## src/rtl/fetch_pkg.sv

```systemverilog
//------------------------------------------------------------------------------
// fetch_pkg : shared types, widths and offset helper for the fetch stage
// Revision  : 1.0
//------------------------------------------------------------------------------
`default_nettype none

package fetch_pkg;

  localparam int INSTR_W  = 32;
  localparam int ADDR_W   = 64;
  localparam int B_OFF_W  = 26;
  localparam int CB_OFF_W = 19;

  typedef enum logic [1:0] {
    IDLE = 2'd0,
    REQ  = 2'd1,
    HOLD = 2'd2
  } fetch_state_t;

  // Sign-extend a branch offset (B when is_b, otherwise CB in the low bits)
  // and scale it from words to bytes.
  function automatic logic [ADDR_W-1:0] sext_shl2(input logic [B_OFF_W-1:0] off,
                                                  input logic is_b);
    if (is_b)
      return {{(ADDR_W-B_OFF_W-2){off[B_OFF_W-1]}}, off, 2'b00};
    else
      return {{(ADDR_W-CB_OFF_W-2){off[CB_OFF_W-1]}}, off[CB_OFF_W-1:0], 2'b00};
  endfunction

endpackage

`default_nettype wire

```

## src/rtl/next_pc_calc.sv

```systemverilog
//------------------------------------------------------------------------------
// next_pc_calc : combinational sequential/branch target selection
// Revision     : 1.0
//------------------------------------------------------------------------------
`default_nettype none

module next_pc_calc
  import fetch_pkg::*;
(
  input  logic [ADDR_W-1:0]  pc,
  input  logic [INSTR_W-1:0] instruction,
  input  logic               BrTaken,
  input  logic               UncondBr,
  output logic [ADDR_W-1:0]  next_pc
);

  logic [B_OFF_W-1:0] w_off_field;
  logic [ADDR_W-1:0]  w_offset;
  logic               w_unused_opcode;

  // CB offset lives at [23:5]; realign it to bit 0 so one helper serves both
  assign w_off_field     = UncondBr ? instruction[B_OFF_W-1:0]
                                    : {{(B_OFF_W-CB_OFF_W){1'b0}}, instruction[23:5]};
  assign w_offset        = sext_shl2(w_off_field, UncondBr);
  assign w_unused_opcode = ^instruction[INSTR_W-1:B_OFF_W];

  always_comb begin
    next_pc = pc + 64'd4;
    if (BrTaken)
      next_pc = pc + w_offset;
  end

endmodule

`default_nettype wire

```

## src/rtl/instr_fetch.sv

```systemverilog
//------------------------------------------------------------------------------
// instr_fetch : PC owner and instruction memory request/hold stage
// Optional    : FETCH_PERF_CNT_EN adds fetch_count / stall_count
// Revision    : 1.0
//------------------------------------------------------------------------------
`default_nettype none

module instr_fetch
  import fetch_pkg::*;
#(
  parameter logic [ADDR_W-1:0] RESET_PC = 64'h0
) (
  input  logic               clk,
  input  logic               reset,
  input  logic               BrTaken,
  input  logic               UncondBr,
  input  logic               stall,
  output logic               imem_req,
  output logic [ADDR_W-1:0]  imem_addr,
  input  logic               imem_valid,
  input  logic [INSTR_W-1:0] imem_data,
  output logic [INSTR_W-1:0] instruction,
  output logic [ADDR_W-1:0]  pc,
  output logic               instr_valid
`ifdef FETCH_PERF_CNT_EN
  ,
  output logic [31:0]        fetch_count,
  output logic [31:0]        stall_count
`endif
);

  fetch_state_t       r_state;
  fetch_state_t       w_state_next;
  logic [ADDR_W-1:0]  r_fetch_pc;
  logic [ADDR_W-1:0]  r_pc;
  logic [INSTR_W-1:0] r_instruction;
  logic [ADDR_W-1:0]  w_next_pc;
  logic               w_accept;
  logic               w_capture;

  next_pc_calc u_next_pc_calc (
    .pc          (r_pc),
    .instruction (r_instruction),
    .BrTaken     (BrTaken),
    .UncondBr    (UncondBr),
    .next_pc     (w_next_pc)
  );

  always_ff @(posedge clk) begin
    if (!reset)
      r_state <= IDLE;
    else
      r_state <= w_state_next;
  end

  always_comb begin
    w_state_next = r_state;
    imem_req     = 1'b0;
    instr_valid  = 1'b0;
    w_capture    = 1'b0;
    w_accept     = 1'b0;
    unique case (r_state)
      IDLE: w_state_next = REQ;
      REQ: begin
        imem_req  = 1'b1;
        w_capture = imem_valid;
        if (imem_valid)
          w_state_next = HOLD;
      end
      HOLD: begin
        instr_valid = 1'b1;
        w_accept    = ~stall;
        if (!stall)
          w_state_next = REQ;
      end
      default: w_state_next = IDLE;
    endcase
  end

  always_ff @(posedge clk) begin
    if (!reset) begin
      r_fetch_pc    <= RESET_PC;
      r_pc          <= RESET_PC;
      r_instruction <= '0;
    end else begin
      if (w_capture) begin
        r_instruction <= imem_data;
        r_pc          <= r_fetch_pc;
      end
      if (w_accept)
        r_fetch_pc <= w_next_pc;
    end
  end

  assign imem_addr   = r_fetch_pc;
  assign instruction = r_instruction;
  assign pc          = r_pc;

`ifdef FETCH_PERF_CNT_EN
  logic [31:0] r_fetch_count;
  logic [31:0] r_stall_count;

  always_ff @(posedge clk) begin
    if (!reset) begin
      r_fetch_count <= '0;
      r_stall_count <= '0;
    end else begin
      if (w_capture)
        r_fetch_count <= r_fetch_count + 32'd1;
      if (instr_valid && stall)
        r_stall_count <= r_stall_count + 32'd1;
    end
  end

  assign fetch_count = r_fetch_count;
  assign stall_count = r_stall_count;
`endif

endmodule

`default_nettype wire

```

## config.mk

```make
export PLATFORM = ihp-sg13g2
export DESIGN_NAME = instr_fetch
export DESIGN_NICKNAME = d
export VERILOG_FILES = /design/src/rtl/fetch_pkg.sv /design/src/rtl/next_pc_calc.sv /design/src/rtl/instr_fetch.sv
export SDC_FILE = /design/constraint.sdc
export NUM_CORES = 1
export LEC_CHECK = 0
export BUFFER_PORTS_ARGS = -buffer_cell sg13g2_buf_2
export CAP_MARGIN = 20
export CORE_ASPECT_RATIO = 1.1
export CORE_MARGIN = 24
export CORE_UTILIZATION = 63
export DETAILED_ROUTE_END_ITERATION = 12
export GPL_TIMING_DRIVEN = 0
export PLACE_DENSITY = 0.9
export SYNTH_ARGS = -nofsm -noshare
export SYNTH_HDL_FRONTEND = slang
export SYNTH_SLANG_ARGS = --single-unit
```

## constraint.sdc

```tcl
create_clock -name clk -period 3.9 [get_ports clk]
set_clock_uncertainty 0.1 [all_clocks]
set_input_delay 0.78 -clock clk [delete_from_list [all_inputs] [get_ports clk]]
set_output_delay 0.78 -clock clk [all_outputs]
set_load 0.01 [all_outputs]
```

==> flow_metrics.py, run 1 <==
metrics = {
    "grt": {
        "grt_util_all_layers_pct": 15.2,
        "grt_pass1_vias": 12500,
        "overflow": 0,
        "grt_pass1_wl_um": 91800,
        "antenna_found_initial": 0,
        "grt_max_degree": 17,
    },
    "floorplanning": {
        "io_pins": 200,
        "taps": 0,
        "fp.dieH_um": 238,
        "coreArea_um2": 32000,
        "dieArea_um2": 52700,
        "num_rows": 49,
        "die_w_um": 221,
        "start_util_pct": 64.8,
    },
    "status": {
        "outcome": "complete, but fails checks",
        "violations": "max-fanout violations",
    },
    "cells_and_area": {
        "multi_input_area_um2": 11200,
        "n_antenna_cell": 0,
        "drive_gt1_share_pct": 14.7,
        "fillCellCount": 1317,
        "nNetsFinal": 2045,
        "final_cells": 2007,
        "stdcell_area_um2": 26000,
        "seq_area_um2": 7940,
        "syn2layout_area_growth_pct": 25.5,
    },
    "logic_synthesis": {
        "synth_top_area_share_pct": 38.3,
        "ys_seq_area_share_pct": 38.3,
        "synth.distinct_cells": 40,
        "synth-seq-cells": 162,
        "synth_comb_area_leader": "simple AND/OR/NAND/NOR gates",
        "muxShareOfSynthArea_pct": 3.54,
        "synth-compound-area-share_pct": 19.2,
        "syn_inst": 1488,
        "synth_area_um2": 20700,
        "synthTopCellsByArea": "dfrbpq_1, o21ai_1, a21oi_1",
        "synth_area_leader_cell": "dfrbpq_1",
        "synth_common_cells": "nand2_1, o21ai_1, a21oi_1",
        "synth_most_common_cell": "nand2_1",
        "synth_flop_cell": "dfrbpq_1",
        "yosysWarnings": 1,
        "syn_area_per_cell_um2": 13.9,
        "synth_xor_area_share_pct": 5.46,
        "yosys.area_share.simple_pct": 25.9,
    },
    "clock_network": {
        "hold_buffers": 0,
        "cts_buffers": 49,
        "cts_tree": "done",
        "cts_root_buf": "buf_8",
        "htree_levels": 5,
        "clk_pin_slew_ns": 0.03,
        "clkLatencyLatePin_ns": 0.38,
        "clock-sinks": 162,
        "clock_path_buffers": 3,
    },
    "route": {
        "drt_pre_antenna_iters": 4,
        "wl_metal3_um": 25300,
        "ant_nets": 0,
        "metal2_length_um": 28300,
        "drt_iter0_markers": 1413,
        "routed_wl_um": 61700,
        "vias": 13400,
        "drc": 0,
        "vias_per_cell": 6.66,
        "routed-wl-metal4_um": 7750,
        "detail_route.wl_per_cell_um": 30.7,
    },
    "setup_path": {
        "crit_path_max_fanout": 8,
        "cp_data_required_time_ns": 4.03,
        "path_class": "input port to register",
        "endpoint_kind": "register",
        "crit_top_cell": "buf_1",
        "crit_slowest_cell": "buf_1",
        "r2r_cells": 16,
        "startpoint_type": "input port",
        "crit_chain": "buf_16 -> buf_16 -> buf_2 -> buf_16 -> buf_1 -> buf_8 -> buf_2 -> nand2_1 -> a21o_1 -> buf_1 -> buf_2 -> buf_1 -> buf_1 -> buf_1 -> buf_2 -> buf_1 -> buf_1 -> buf_2 -> xnor2_1 -> xnor2_1 -> nor2_1 -> nor3_1",
        "arrival_ns": 3.85,
        "ff2ff_setup_slack_ns": 1.06,
        "reg2reg_to": "imem_addr[29]$_SDFFE_PN0P_",
        "worst_r2r_startpoint": "instruction[23]$_SDFFE_PN0P_",
        "crit_path_max_incr_delay_ns": 0.23,
    },
    "placed_design": {
        "placed_area_um2": 24500,
        "io_buffers": 196,
        "gp_congestion": 0.568,
        "dpl.hpwl_um": 49200,
        "dpl.cell_count": 1952,
    },
    "power": {
        "power_density_nw_per_um2": 169,
        "ir_drop_mv": 4.10,
        "p_leak_nw": 550,
        "fin_total_pwr_w": 0.00440,
    },
    "sta": {
        "worst_pin_slew_ns": 0.695,
        "fmax_mhz": 269,
        "fin_crit_sh_pct": 95.2,
        "relSlewSlack_pct": 72.3,
        "drv_fanout": 1,
        "period_needed_ns": 3.71,
        "final-max-slew-violation-count": 0,
        "finalSetupViolCount": 0,
        "finalSetupTns_ns": 0,
        "rsz0062_at_grt": "no",
        "hold_viol": 0,
    },
    "worst_hold_path": {
        "hold_end": "pc[13]$_SDFFE_PN0P_",
        "hold_class": "register to register",
        "hold_start": "imem_addr[13]$_SDFFE_PN0P_",
        "min_path_cells": 2,
    },
    "flow_run": {
        "max-cap-violations": 0,
    },
}
## area by class of cell
type / count / area share [%]
Clock inverter: 2 / 0.0418
Tie cell: 162 / 4.52
Sequential cell: 162 / 30.5
Multi-Input combinational cell: 1144 / 43.2
Timing Repair Buffer: 307 / 9.96
Buffer: 150 / 5.36
Clock buffer: 49 / 5.78
Inverter: 31 / 0.656
## per-layer routing
metal	part of all wire [%]	track usage (%)
Metal2	46	37.5
Metal3	41	22.5
Metal4	13	2.64
Metal5	0.54	0
## critical path, delay by kind of cell
family | cells | cell delay, ns
XOR/XNOR | 2 | 0.27
buffers and inverters | 16 | 2.40
AO/OA/AOI/OAI | 1 | 0.13
AND/OR/NAND/NOR | 3 | 0.25
## kinds of logic after synthesis
| kind of cell | Yosys count |
|---|---|
| xor+xnor | 78 |
| compound gates | 413 |
| mux | 40 |
| buf+inv | 181 |
| flops | 162 |
| simple gates | 613 |
| other cells | 1 |
## worst max-delay path by stage
| stage | slack (ns) | from | end | cells past startpoint |
|---|---|---|---|---|
| after floorplan | 0.97 | UncondBr | imem_addr[42]$_SDFFE_PN0P_ | 17 |
| after global placement | 0.59 | UncondBr | imem_addr[56]$_SDFFE_PN0P_ | 12 |
| after detailed placement | -0.54 | UncondBr | imem_addr[33]$_SDFFE_PN0P_ | 21 |
| after CTS | 0.02 | UncondBr | imem_addr[33]$_SDFFE_PN0P_ | 21 |
| after global routing | 0.08 | UncondBr | imem_addr[33]$_SDFFE_PN0P_ | 21 |
| final | 0.19 | UncondBr | imem_addr[29]$_SDFFE_PN0P_ | 22 |
## where the power goes
group | internal, W | switching (W)
Combinational | 0.000102 | 0.000195
Sequential | 0.00228 | 0.0000171
Clock | 0.00122 | 0.000583
## state kept, by name, summed over array words and instances, names as in the netlist
register,flops
r_state,2
imem_addr,64
pc,64
instruction,32
## cells in the final DEF (no fill, tap or decap), types with 7 or more instances in the layout
cell type / n
buf_2: 211
a21o_1: 20
nor2_1: 105
nand4_1: 30
nand2b_1: 20
or4_1: 9
a22oi_1: 26
buf_1: 230
and3_1: 13
tiehi: 162
dfrbpq_1: 162
inv_1: 32
mux2_1: 36
nand2_1: 209
nor4_1: 18
buf_16: 20
a21oi_1: 171
xnor2_1: 61
nand3_1: 48
buf_4: 7
a221oi_1: 16
and2_1: 39
o21ai_1: 173
xor2_1: 17
or3_1: 10
nor3_1: 44
buf_8: 38
nand3b_1: 13
nor2b_1: 16
and4_1: 16
or2_1: 15
## metrics by stage
step	utilization [%]	hold WS, ns	setup WS [ns]
floorplan	-	0.182	0.973
global placement	74.0	0.189	0.589
detailed placement	76.4	0.196	-0.537
CTS	81.2	0.202	0.0241
global route	81.3	0.225	0.0783
finish	81.3	0.204	0.186
## repair_timing
| item | CTS | global route |
|---|---|---|
| setup endpoints to repair | 5 | 17 |
| setup buffers | 0 | 3 |
| resized for setup | 1 | 4 |
| pin swaps | 0 | 3 |
Power figures use the tool's default switching activity.
==> run 2, diff against run 1 <==
--- a/config.mk
+++ b/config.mk
@@ -9,10 +9,12 @@
 export CAP_MARGIN = 20
 export CORE_ASPECT_RATIO = 1.1
 export CORE_MARGIN = 24
-export CORE_UTILIZATION = 63
+export CORE_UTILIZATION = 45
 export DETAILED_ROUTE_END_ITERATION = 12
 export GPL_TIMING_DRIVEN = 0
-export PLACE_DENSITY = 0.9
+export MAX_ROUTING_LAYER = Metal4
+export PLACE_DENSITY = 0.68
+export REMOVE_ABC_BUFFERS = 1
 export SYNTH_ARGS = -nofsm -noshare
 export SYNTH_HDL_FRONTEND = slang
 export SYNTH_SLANG_ARGS = --single-unit
==> run 2 against run 1 <==
Setup slack got worse by 0.0047 ns. Sequential share of layout area rose by 0.95 points. Non-clock buffer count fell by 66. Largest cell class unchanged. Critical path depth fell by 6. Core utilization fell by 25 points. Clock-buffer cell count did not move. Register-to-register slack got worse by 0.23 ns. The run still ends with max-fanout violations unresolved.
==> flow_metrics.py, run 2 (synthesis gave the netlist of run 1 again) <==
metrics = {
    "route": {
        "metal2_length_um": 28000,
        "drt_pre_antenna_iters": 4,
        "drt_iter0_markers": 952,
        "routed-wl-metal4_um": 2590,
        "routed_wl_um": 57500,
        "vias_per_cell": 6.29,
        "wl_metal3_um": 26900,
        "detail_route.wl_per_cell_um": 29.6,
        "drc": 0,
        "ant_nets": 0,
        "vias": 12200,
    },
    "sta": {
        "finalSetupViolCount": 0,
        "worst_pin_slew_ns": 0.597,
        "final-max-slew-violation-count": 0,
        "drv_fanout": 1,
        "rsz0062_at_grt": "no",
        "relSlewSlack_pct": 76.2,
        "finalSetupTns_ns": 0,
        "fmax_mhz": 269,
        "hold_viol": 0,
        "fin_crit_sh_pct": 95.4,
        "period_needed_ns": 3.72,
    },
    "cells_and_area": {
        "fillCellCount": 2570,
        "stdcell_area_um2": 25200,
        "n_antenna_cell": 0,
        "drive_gt1_share_pct": 13.9,
        "final_cell_mix": "nand2_1, buf_2, buf_1",
        "final_cells": 1941,
        "syn2layout_area_growth_pct": 21.7,
        "layout_commonest_cell": "nand2_1",
        "nNetsFinal": 1979,
    },
    "power": {
        "p_seq_share_pct": 52.7,
        "ir_drop_mv": 5.93,
        "intPower_w": 0.00359,
        "combPwrFrac_pct": 6.2,
        "p_sw_share_pct": 17.7,
        "p_sw_w": 0.000772,
        "p_leak_nw": 1350,
        "clkPwrFrac_pct": 41.1,
        "power_density_nw_per_um2": 173,
    },
    "grt": {
        "grt_max_degree": 17,
        "grt_util_all_layers_pct": 15.0,
        "overflow": 0,
        "grt_pass1_wl_um": 85900,
        "grt_pass1_vias": 11900,
        "antenna_found_initial": 0,
    },
    "clock_network": {
        "clock-sinks": 162,
        "cts_buffers": 49,
        "cts_tree": "done",
        "cts_resized": 0,
        "clkLatencyLatePin_ns": 0.38,
        "clk_pin_slew_ns": 0.03,
        "clock_path_buffers": 3,
        "cts_root_buf": "buf_8",
        "htree_levels": 5,
    },
    "setup_path": {
        "r2r_cells": 13,
        "arrival_ns": 3.87,
        "cp_data_required_time_ns": 4.06,
        "startpoint_type": "input port",
        "endpoint_kind": "register",
        "worst_r2r_startpoint": "r_state[1]$_SDFFE_PN0P_",
        "path_class": "input port to register",
        "crit_path_max_fanout": 8,
        "ff2ff_setup_slack_ns": 0.83,
        "reg2reg_to": "imem_addr[25]$_SDFFE_PN0P_",
    },
    "floorplanning": {
        "fp.dieH_um": 273,
        "num_rows": 58,
        "start_util_pct": 46.3,
        "io_pins": 200,
        "die_w_um": 253,
        "coreArea_um2": 44800,
        "dieArea_um2": 69000,
        "taps": 0,
    },
    "placed_design": {
        "placed_area_um2": 23700,
        "dpl.cell_count": 1882,
        "gp_congestion": 0.675,
        "dpl.hpwl_um": 45900,
        "io_buffers": 199,
    },
    "worst_hold_path": {
        "hold_end": "pc[30]$_SDFFE_PN0P_",
        "min_path_cells": 2,
        "hold_class": "register to register",
        "hold_start": "imem_addr[30]$_SDFFE_PN0P_",
    },
    "status": {
        "outcome": "complete, but fails checks",
        "violations": "max-fanout violations",
    },
    "flow_run": {
        "max-cap-violations": 0,
    },
}
## run 2: cell count changes in the layout (fill, tap and decap cells not counted)
cell,previous run,this run
buf_1,230,189
buf_2,211,202
buf_4,7,0
buf_8,38,33
buf_16,20,16
a21oi_1,171,172
a21oi_2,6,5
## run 2: cell type report
cell class                      instances  area (µm²)  share of cell area (%)
Multi-Input combinational cell       1144       11200                    44.5
Sequential cell                       162        7940                    31.5
Tie cell                              162        1180                    4.66
Clock inverter                          2        10.9                  0.0431
Inverter                               31         171                   0.676
Timing Repair Buffer                  391        3200                    12.7
Clock buffer                           49        1500                    5.96
## run 2: stage by stage
step	worst slack (ns)	util, %	hold WS (ns)	power (W)
after floorplan	-1.30	-	0.197	0.00245
after global placement	-5.24	49.8	0.190	0.00255
after detailed placement	-0.283	52.8	0.197	0.00258
after CTS	0.124	56.1	0.198	0.00437
after global routing	0.0106	56.3	0.202	0.00448
final	0.181	56.3	0.205	0.00436
## run 2: worst max path at each step
stage                           from                      endpoint  slack (ns)
after floorplan           imem_valid   instruction[0]$_SDFFE_PN0P_       -1.30
after global placement    imem_valid  instruction[22]$_SDFFE_PN0P_       -5.24
after detailed placement    UncondBr    imem_addr[56]$_SDFFE_PN0P_       -0.28
after CTS                   UncondBr    imem_addr[56]$_SDFFE_PN0P_        0.12
after global routing        UncondBr    imem_addr[52]$_SDFFE_PN0P_        0.01
final                       UncondBr    imem_addr[52]$_SDFFE_PN0P_        0.18
## run 2: routing by layer
layer | vias to the layer above | track usage [%] | part of all wire (%)
Metal4 | 0 | 0.159 | 4.5
Metal5 | - | - | 0
Metal2 | 5713 | 26.2 | 49
Metal3 | 458 | 17.7 | 47
Metal1 | 6039 | - | -
## run 2: repair_timing
action | 4_1_cts | 5_1_grt
setup endpoints to repair | 0 | 9
setup buffers | 0 | 8
hold buffers | 0 | 0
## run 2: critical path, cell delays in order
cell and delay (ns):
buf_2 0.07, buf_1 0.19, buf_1 0.28, mux2_2 0.25, nand2_2 0.07, a221oi_1 0.12
a221oi_1 0.41, and3_1 0.22, or4_2 0.17, a21oi_2 0.06, or3_1 0.22, buf_1 0.21
a221oi_1 0.43, nand3b_1 0.17, mux2_1 0.17, a21oi_2 0.05
## run 2: power groups by stage
stage	clock, W	combinational, W	sequential [W]
after floorplan	0	0.000128	0.00233
final	0.00179	0.000269	0.00230
after detailed placement	0	0.000265	0.00232
after global placement	0	0.000222	0.00233
after global routing	0.00188	0.000298	0.00230
after CTS	0.00181	0.000266	0.00230
==> run 3, diff against run 2 <==
--- a/config.mk
+++ b/config.mk
@@ -7,13 +7,14 @@
 export LEC_CHECK = 0
 export BUFFER_PORTS_ARGS = -buffer_cell sg13g2_buf_2
 export CAP_MARGIN = 20
-export CORE_ASPECT_RATIO = 1.1
+export CORE_ASPECT_RATIO = 0.8
 export CORE_MARGIN = 24
-export CORE_UTILIZATION = 45
+export CORE_UTILIZATION = 61
+export CTS_CLUSTER_SIZE = 8
 export DETAILED_ROUTE_END_ITERATION = 12
 export GPL_TIMING_DRIVEN = 0
 export MAX_ROUTING_LAYER = Metal4
-export PLACE_DENSITY = 0.68
+export PLACE_DENSITY = 0.88
 export REMOVE_ABC_BUFFERS = 1
 export SYNTH_ARGS = -nofsm -noshare
 export SYNTH_HDL_FRONTEND = slang
==> run 3 against run 2 <==
The run still ends with max-fanout violations unresolved. Routed wire length up 1.5%. Worst hold slack worse by 0.0018 ns. Setup slack worse by 0.084 ns. Total power up 0.15%. Non-clock buffer count up 2. Sequential power about the same. Die area down 22%. Cell area up 0.24%. Global-route usage up 4.2 points. Clock power about the same.
==> flow_metrics.py, run 3 (synthesis gave the netlist of run 1 again) <==
metrics = {
    "status": {
        "violations": "max-fanout violations",
        "outcome": "complete, but fails checks",
    },
    "clock_network": {
        "htree_levels": 5,
        "clk_pin_slew_ns": 0.03,
        "cts_buffers": 49,
        "clkLatencyLatePin_ns": 0.38,
        "clock-sinks": 162,
        "cts_root_buf": "buf_8",
        "cts_tree": "done",
        "clock_path_buffers": 3,
    },
    "setup_path": {
        "crit_cells": 19,
        "ff2ff_setup_slack_ns": 0.76,
        "cp_num_buf_inv": 8,
        "reg2reg_to": "imem_addr[56]$_SDFFE_PN0P_",
        "cp_data_required_time_ns": 4.05,
        "crit_chain": "buf_2 -> buf_1 -> buf_1 -> buf_1 -> buf_1 -> nand4_1 -> a22oi_1 -> nand4_1 -> buf_4 -> and3_1 -> or4_2 -> a21oi_2 -> or3_1 -> buf_1 -> a221oi_1 -> buf_4 -> o21ai_1 -> mux2_1 -> nand3b_1",
        "endpoint_kind": "register",
        "crit_path_end": "imem_addr[56]$_SDFFE_PN0P_",
        "arrival_ns": 3.95,
        "path_class": "input port to register",
        "crit_slowest_cell": "or4_2",
        "r2r_cells": 16,
        "worstSetupStartpoint": "BrTaken",
        "crit_path_max_incr_delay_ns": 0.34,
        "worst_r2r_startpoint": "instruction[23]$_SDFFE_PN0P_",
        "startpoint_type": "input port",
        "crit_family": "buffers and inverters",
        "crit_top_cell": "buf_1",
        "crit_path_max_fanout": 8,
    },
    "sta": {
        "hold_viol": 0,
        "layout_setup_ws_ns": 0.0977,
        "worst_pin_slew_ns": 0.570,
        "period_needed_ns": 3.80,
        "fin_crit_sh_pct": 97.5,
        "finalSetupViolCount": 0,
        "fmax_mhz": 263,
        "relSlewSlack_pct": 77.3,
        "rsz0062_at_grt": "yes",
        "final-max-slew-violation-count": 0,
        "whs_ns": 0.203,
        "drv_fanout": 1,
    },
    "grt": {
        "antenna_found_initial": 0,
        "grt_util_all_layers_pct": 19.2,
        "grt_max_degree": 17,
        "grt_pass1_wl_um": 87700,
        "overflow": 0,
        "grt_pass1_vias": 12200,
    },
    "worst_hold_path": {
        "hold_class": "register to register",
    },
    "power": {
        "p_leak_nw": 615,
        "ir_drop_mv": 5.50,
        "power_density_nw_per_um2": 173,
    },
    "route": {
        "detail_route.wl_per_cell_um": 30.0,
        "routed_wl_um": 58300,
        "drc": 0,
        "ant_nets": 0,
        "vias_per_cell": 6.55,
        "metal2_length_um": 28100,
        "drt_pre_antenna_iters": 5,
        "vias": 12700,
        "routed-wl-metal4_um": 4920,
        "wl_metal3_um": 25300,
        "drt_iter0_markers": 1079,
    },
    "floorplanning": {
        "coreArea_um2": 32700,
        "dieArea_um2": 54100,
        "fp.dieH_um": 213,
        "die_w_um": 254,
        "taps": 0,
        "start_util_pct": 63.4,
        "num_rows": 42,
        "io_pins": 200,
    },
    "placed_design": {
        "io_buffers": 199,
        "place_ws_ns": -0.422,
        "gp_congestion": 0.680,
        "dpl.hpwl_um": 45600,
    },
    "cells_and_area": {
        "layout_commonest_cell": "nand2_1",
        "final_cell_mix": "nand2_1, buf_2, buf_1",
        "nNetsFinal": 1981,
        "drive_gt1_share_pct": 14.1,
        "n_antenna_cell": 0,
        "fillCellCount": 1466,
        "fin_util_pct": 77.4,
        "syn2layout_area_growth_pct": 22.0,
    },
    "flow_run": {
        "max-cap-violations": 0,
    },
}
[run 3: changes by cell type in the layout (fill, tap and decap cells not counted)]
| cell | previous run | this run |
|---|---|---|
| nor4_1 | 18 | 17 |
| buf_4 | 0 | 3 |
| buf_2 | 202 | 201 |
| nor4_2 | 0 | 1 |
| buf_8 | 33 | 34 |
| buf_1 | 189 | 188 |
[run 3: worst min-delay path by stage]
stage | from | to | slack [ns] | depth (start not counted)
after floorplan | imem_addr[54]$_SDFFE_PN0P_ | imem_addr[54]$_SDFFE_PN0P_ | 0.20 | 2
after global placement | imem_addr[20]$_SDFFE_PN0P_ | pc[20]$_SDFFE_PN0P_ | 0.19 | 2
after detailed placement | imem_addr[57]$_SDFFE_PN0P_ | imem_addr[57]$_SDFFE_PN0P_ | 0.20 | 2
after CTS | imem_addr[57]$_SDFFE_PN0P_ | imem_addr[57]$_SDFFE_PN0P_ | 0.21 | 2
after global routing | imem_addr[57]$_SDFFE_PN0P_ | imem_addr[57]$_SDFFE_PN0P_ | 0.22 | 2
final | imem_addr[57]$_SDFFE_PN0P_ | imem_addr[57]$_SDFFE_PN0P_ | 0.20 | 2
[run 3: worst register-to-register path: cells and delay by family (launching register included)]
family          cells  stage delay, ns
xor+xnor            1            0.16
buf+inv             4            0.79
compound gates      5            0.78
flops               1            0.23
simple gates        5            0.75
mux                 1            0.21
[run 3: routing by layer]
| layer | global-route usage (%) | share of wire, % | vias up |
|---|---|---|---|
| Metal5 | - | 0 | - |
| Metal4 | 0.960 | 8.4 | 0 |
| Metal3 | 21.2 | 43 | 825 |
| Metal2 | 34.8 | 48 | 5851 |
| Metal1 | - | - | 6046 |
[run 3: layout make-up]
type	instances	area (µm²)	share of cell area, %
clock inverters	2	10.9	0.0430
clock buffers	49	1500	5.95
tie cells	162	1180	4.65
flip-flops and latches	162	7940	31.4
inverters	31	171	0.674
repair buffers	393	3260	12.9
multi-input cells	1144	11200	44.4
[run 3: what timing repair did]
action / 4_1_cts / 5_1_grt
setup buffers: 2 / 12
setup endpoints to repair: 1 / 18
pin swaps: 2 / 5
hold endpoints to repair: 0 / 0
cloned: 0 / 0
gates resized for setup: 0 / 1
hold buffers: 0 / 0
[run 3: power breakdown]
part / total, W / internal, W / switching (W)
combinational: 0.000271 / 0.0000862 / 0.000185
clock: 0.00180 / 0.00122 / 0.000578
sequential: 0.00230 / 0.00228 / 0.0000165
total: 0.00437 / 0.00359 / 0.000779
[run 3: through the flow]
stage,setup TNS [ns],power (W),area (µm²),instances
2_1_floorplan,-126.20,0.00245,20500,1499
3_3_place_gp,-524.11,0.00255,22300,1698
6_report,0,0.00437,25300,1943
3_5_place_dp,-4.24,0.00258,23600,1878
4_1_cts,0,0.00435,25200,1931
5_1_grt,-0.0348,0.00446,25300,1943
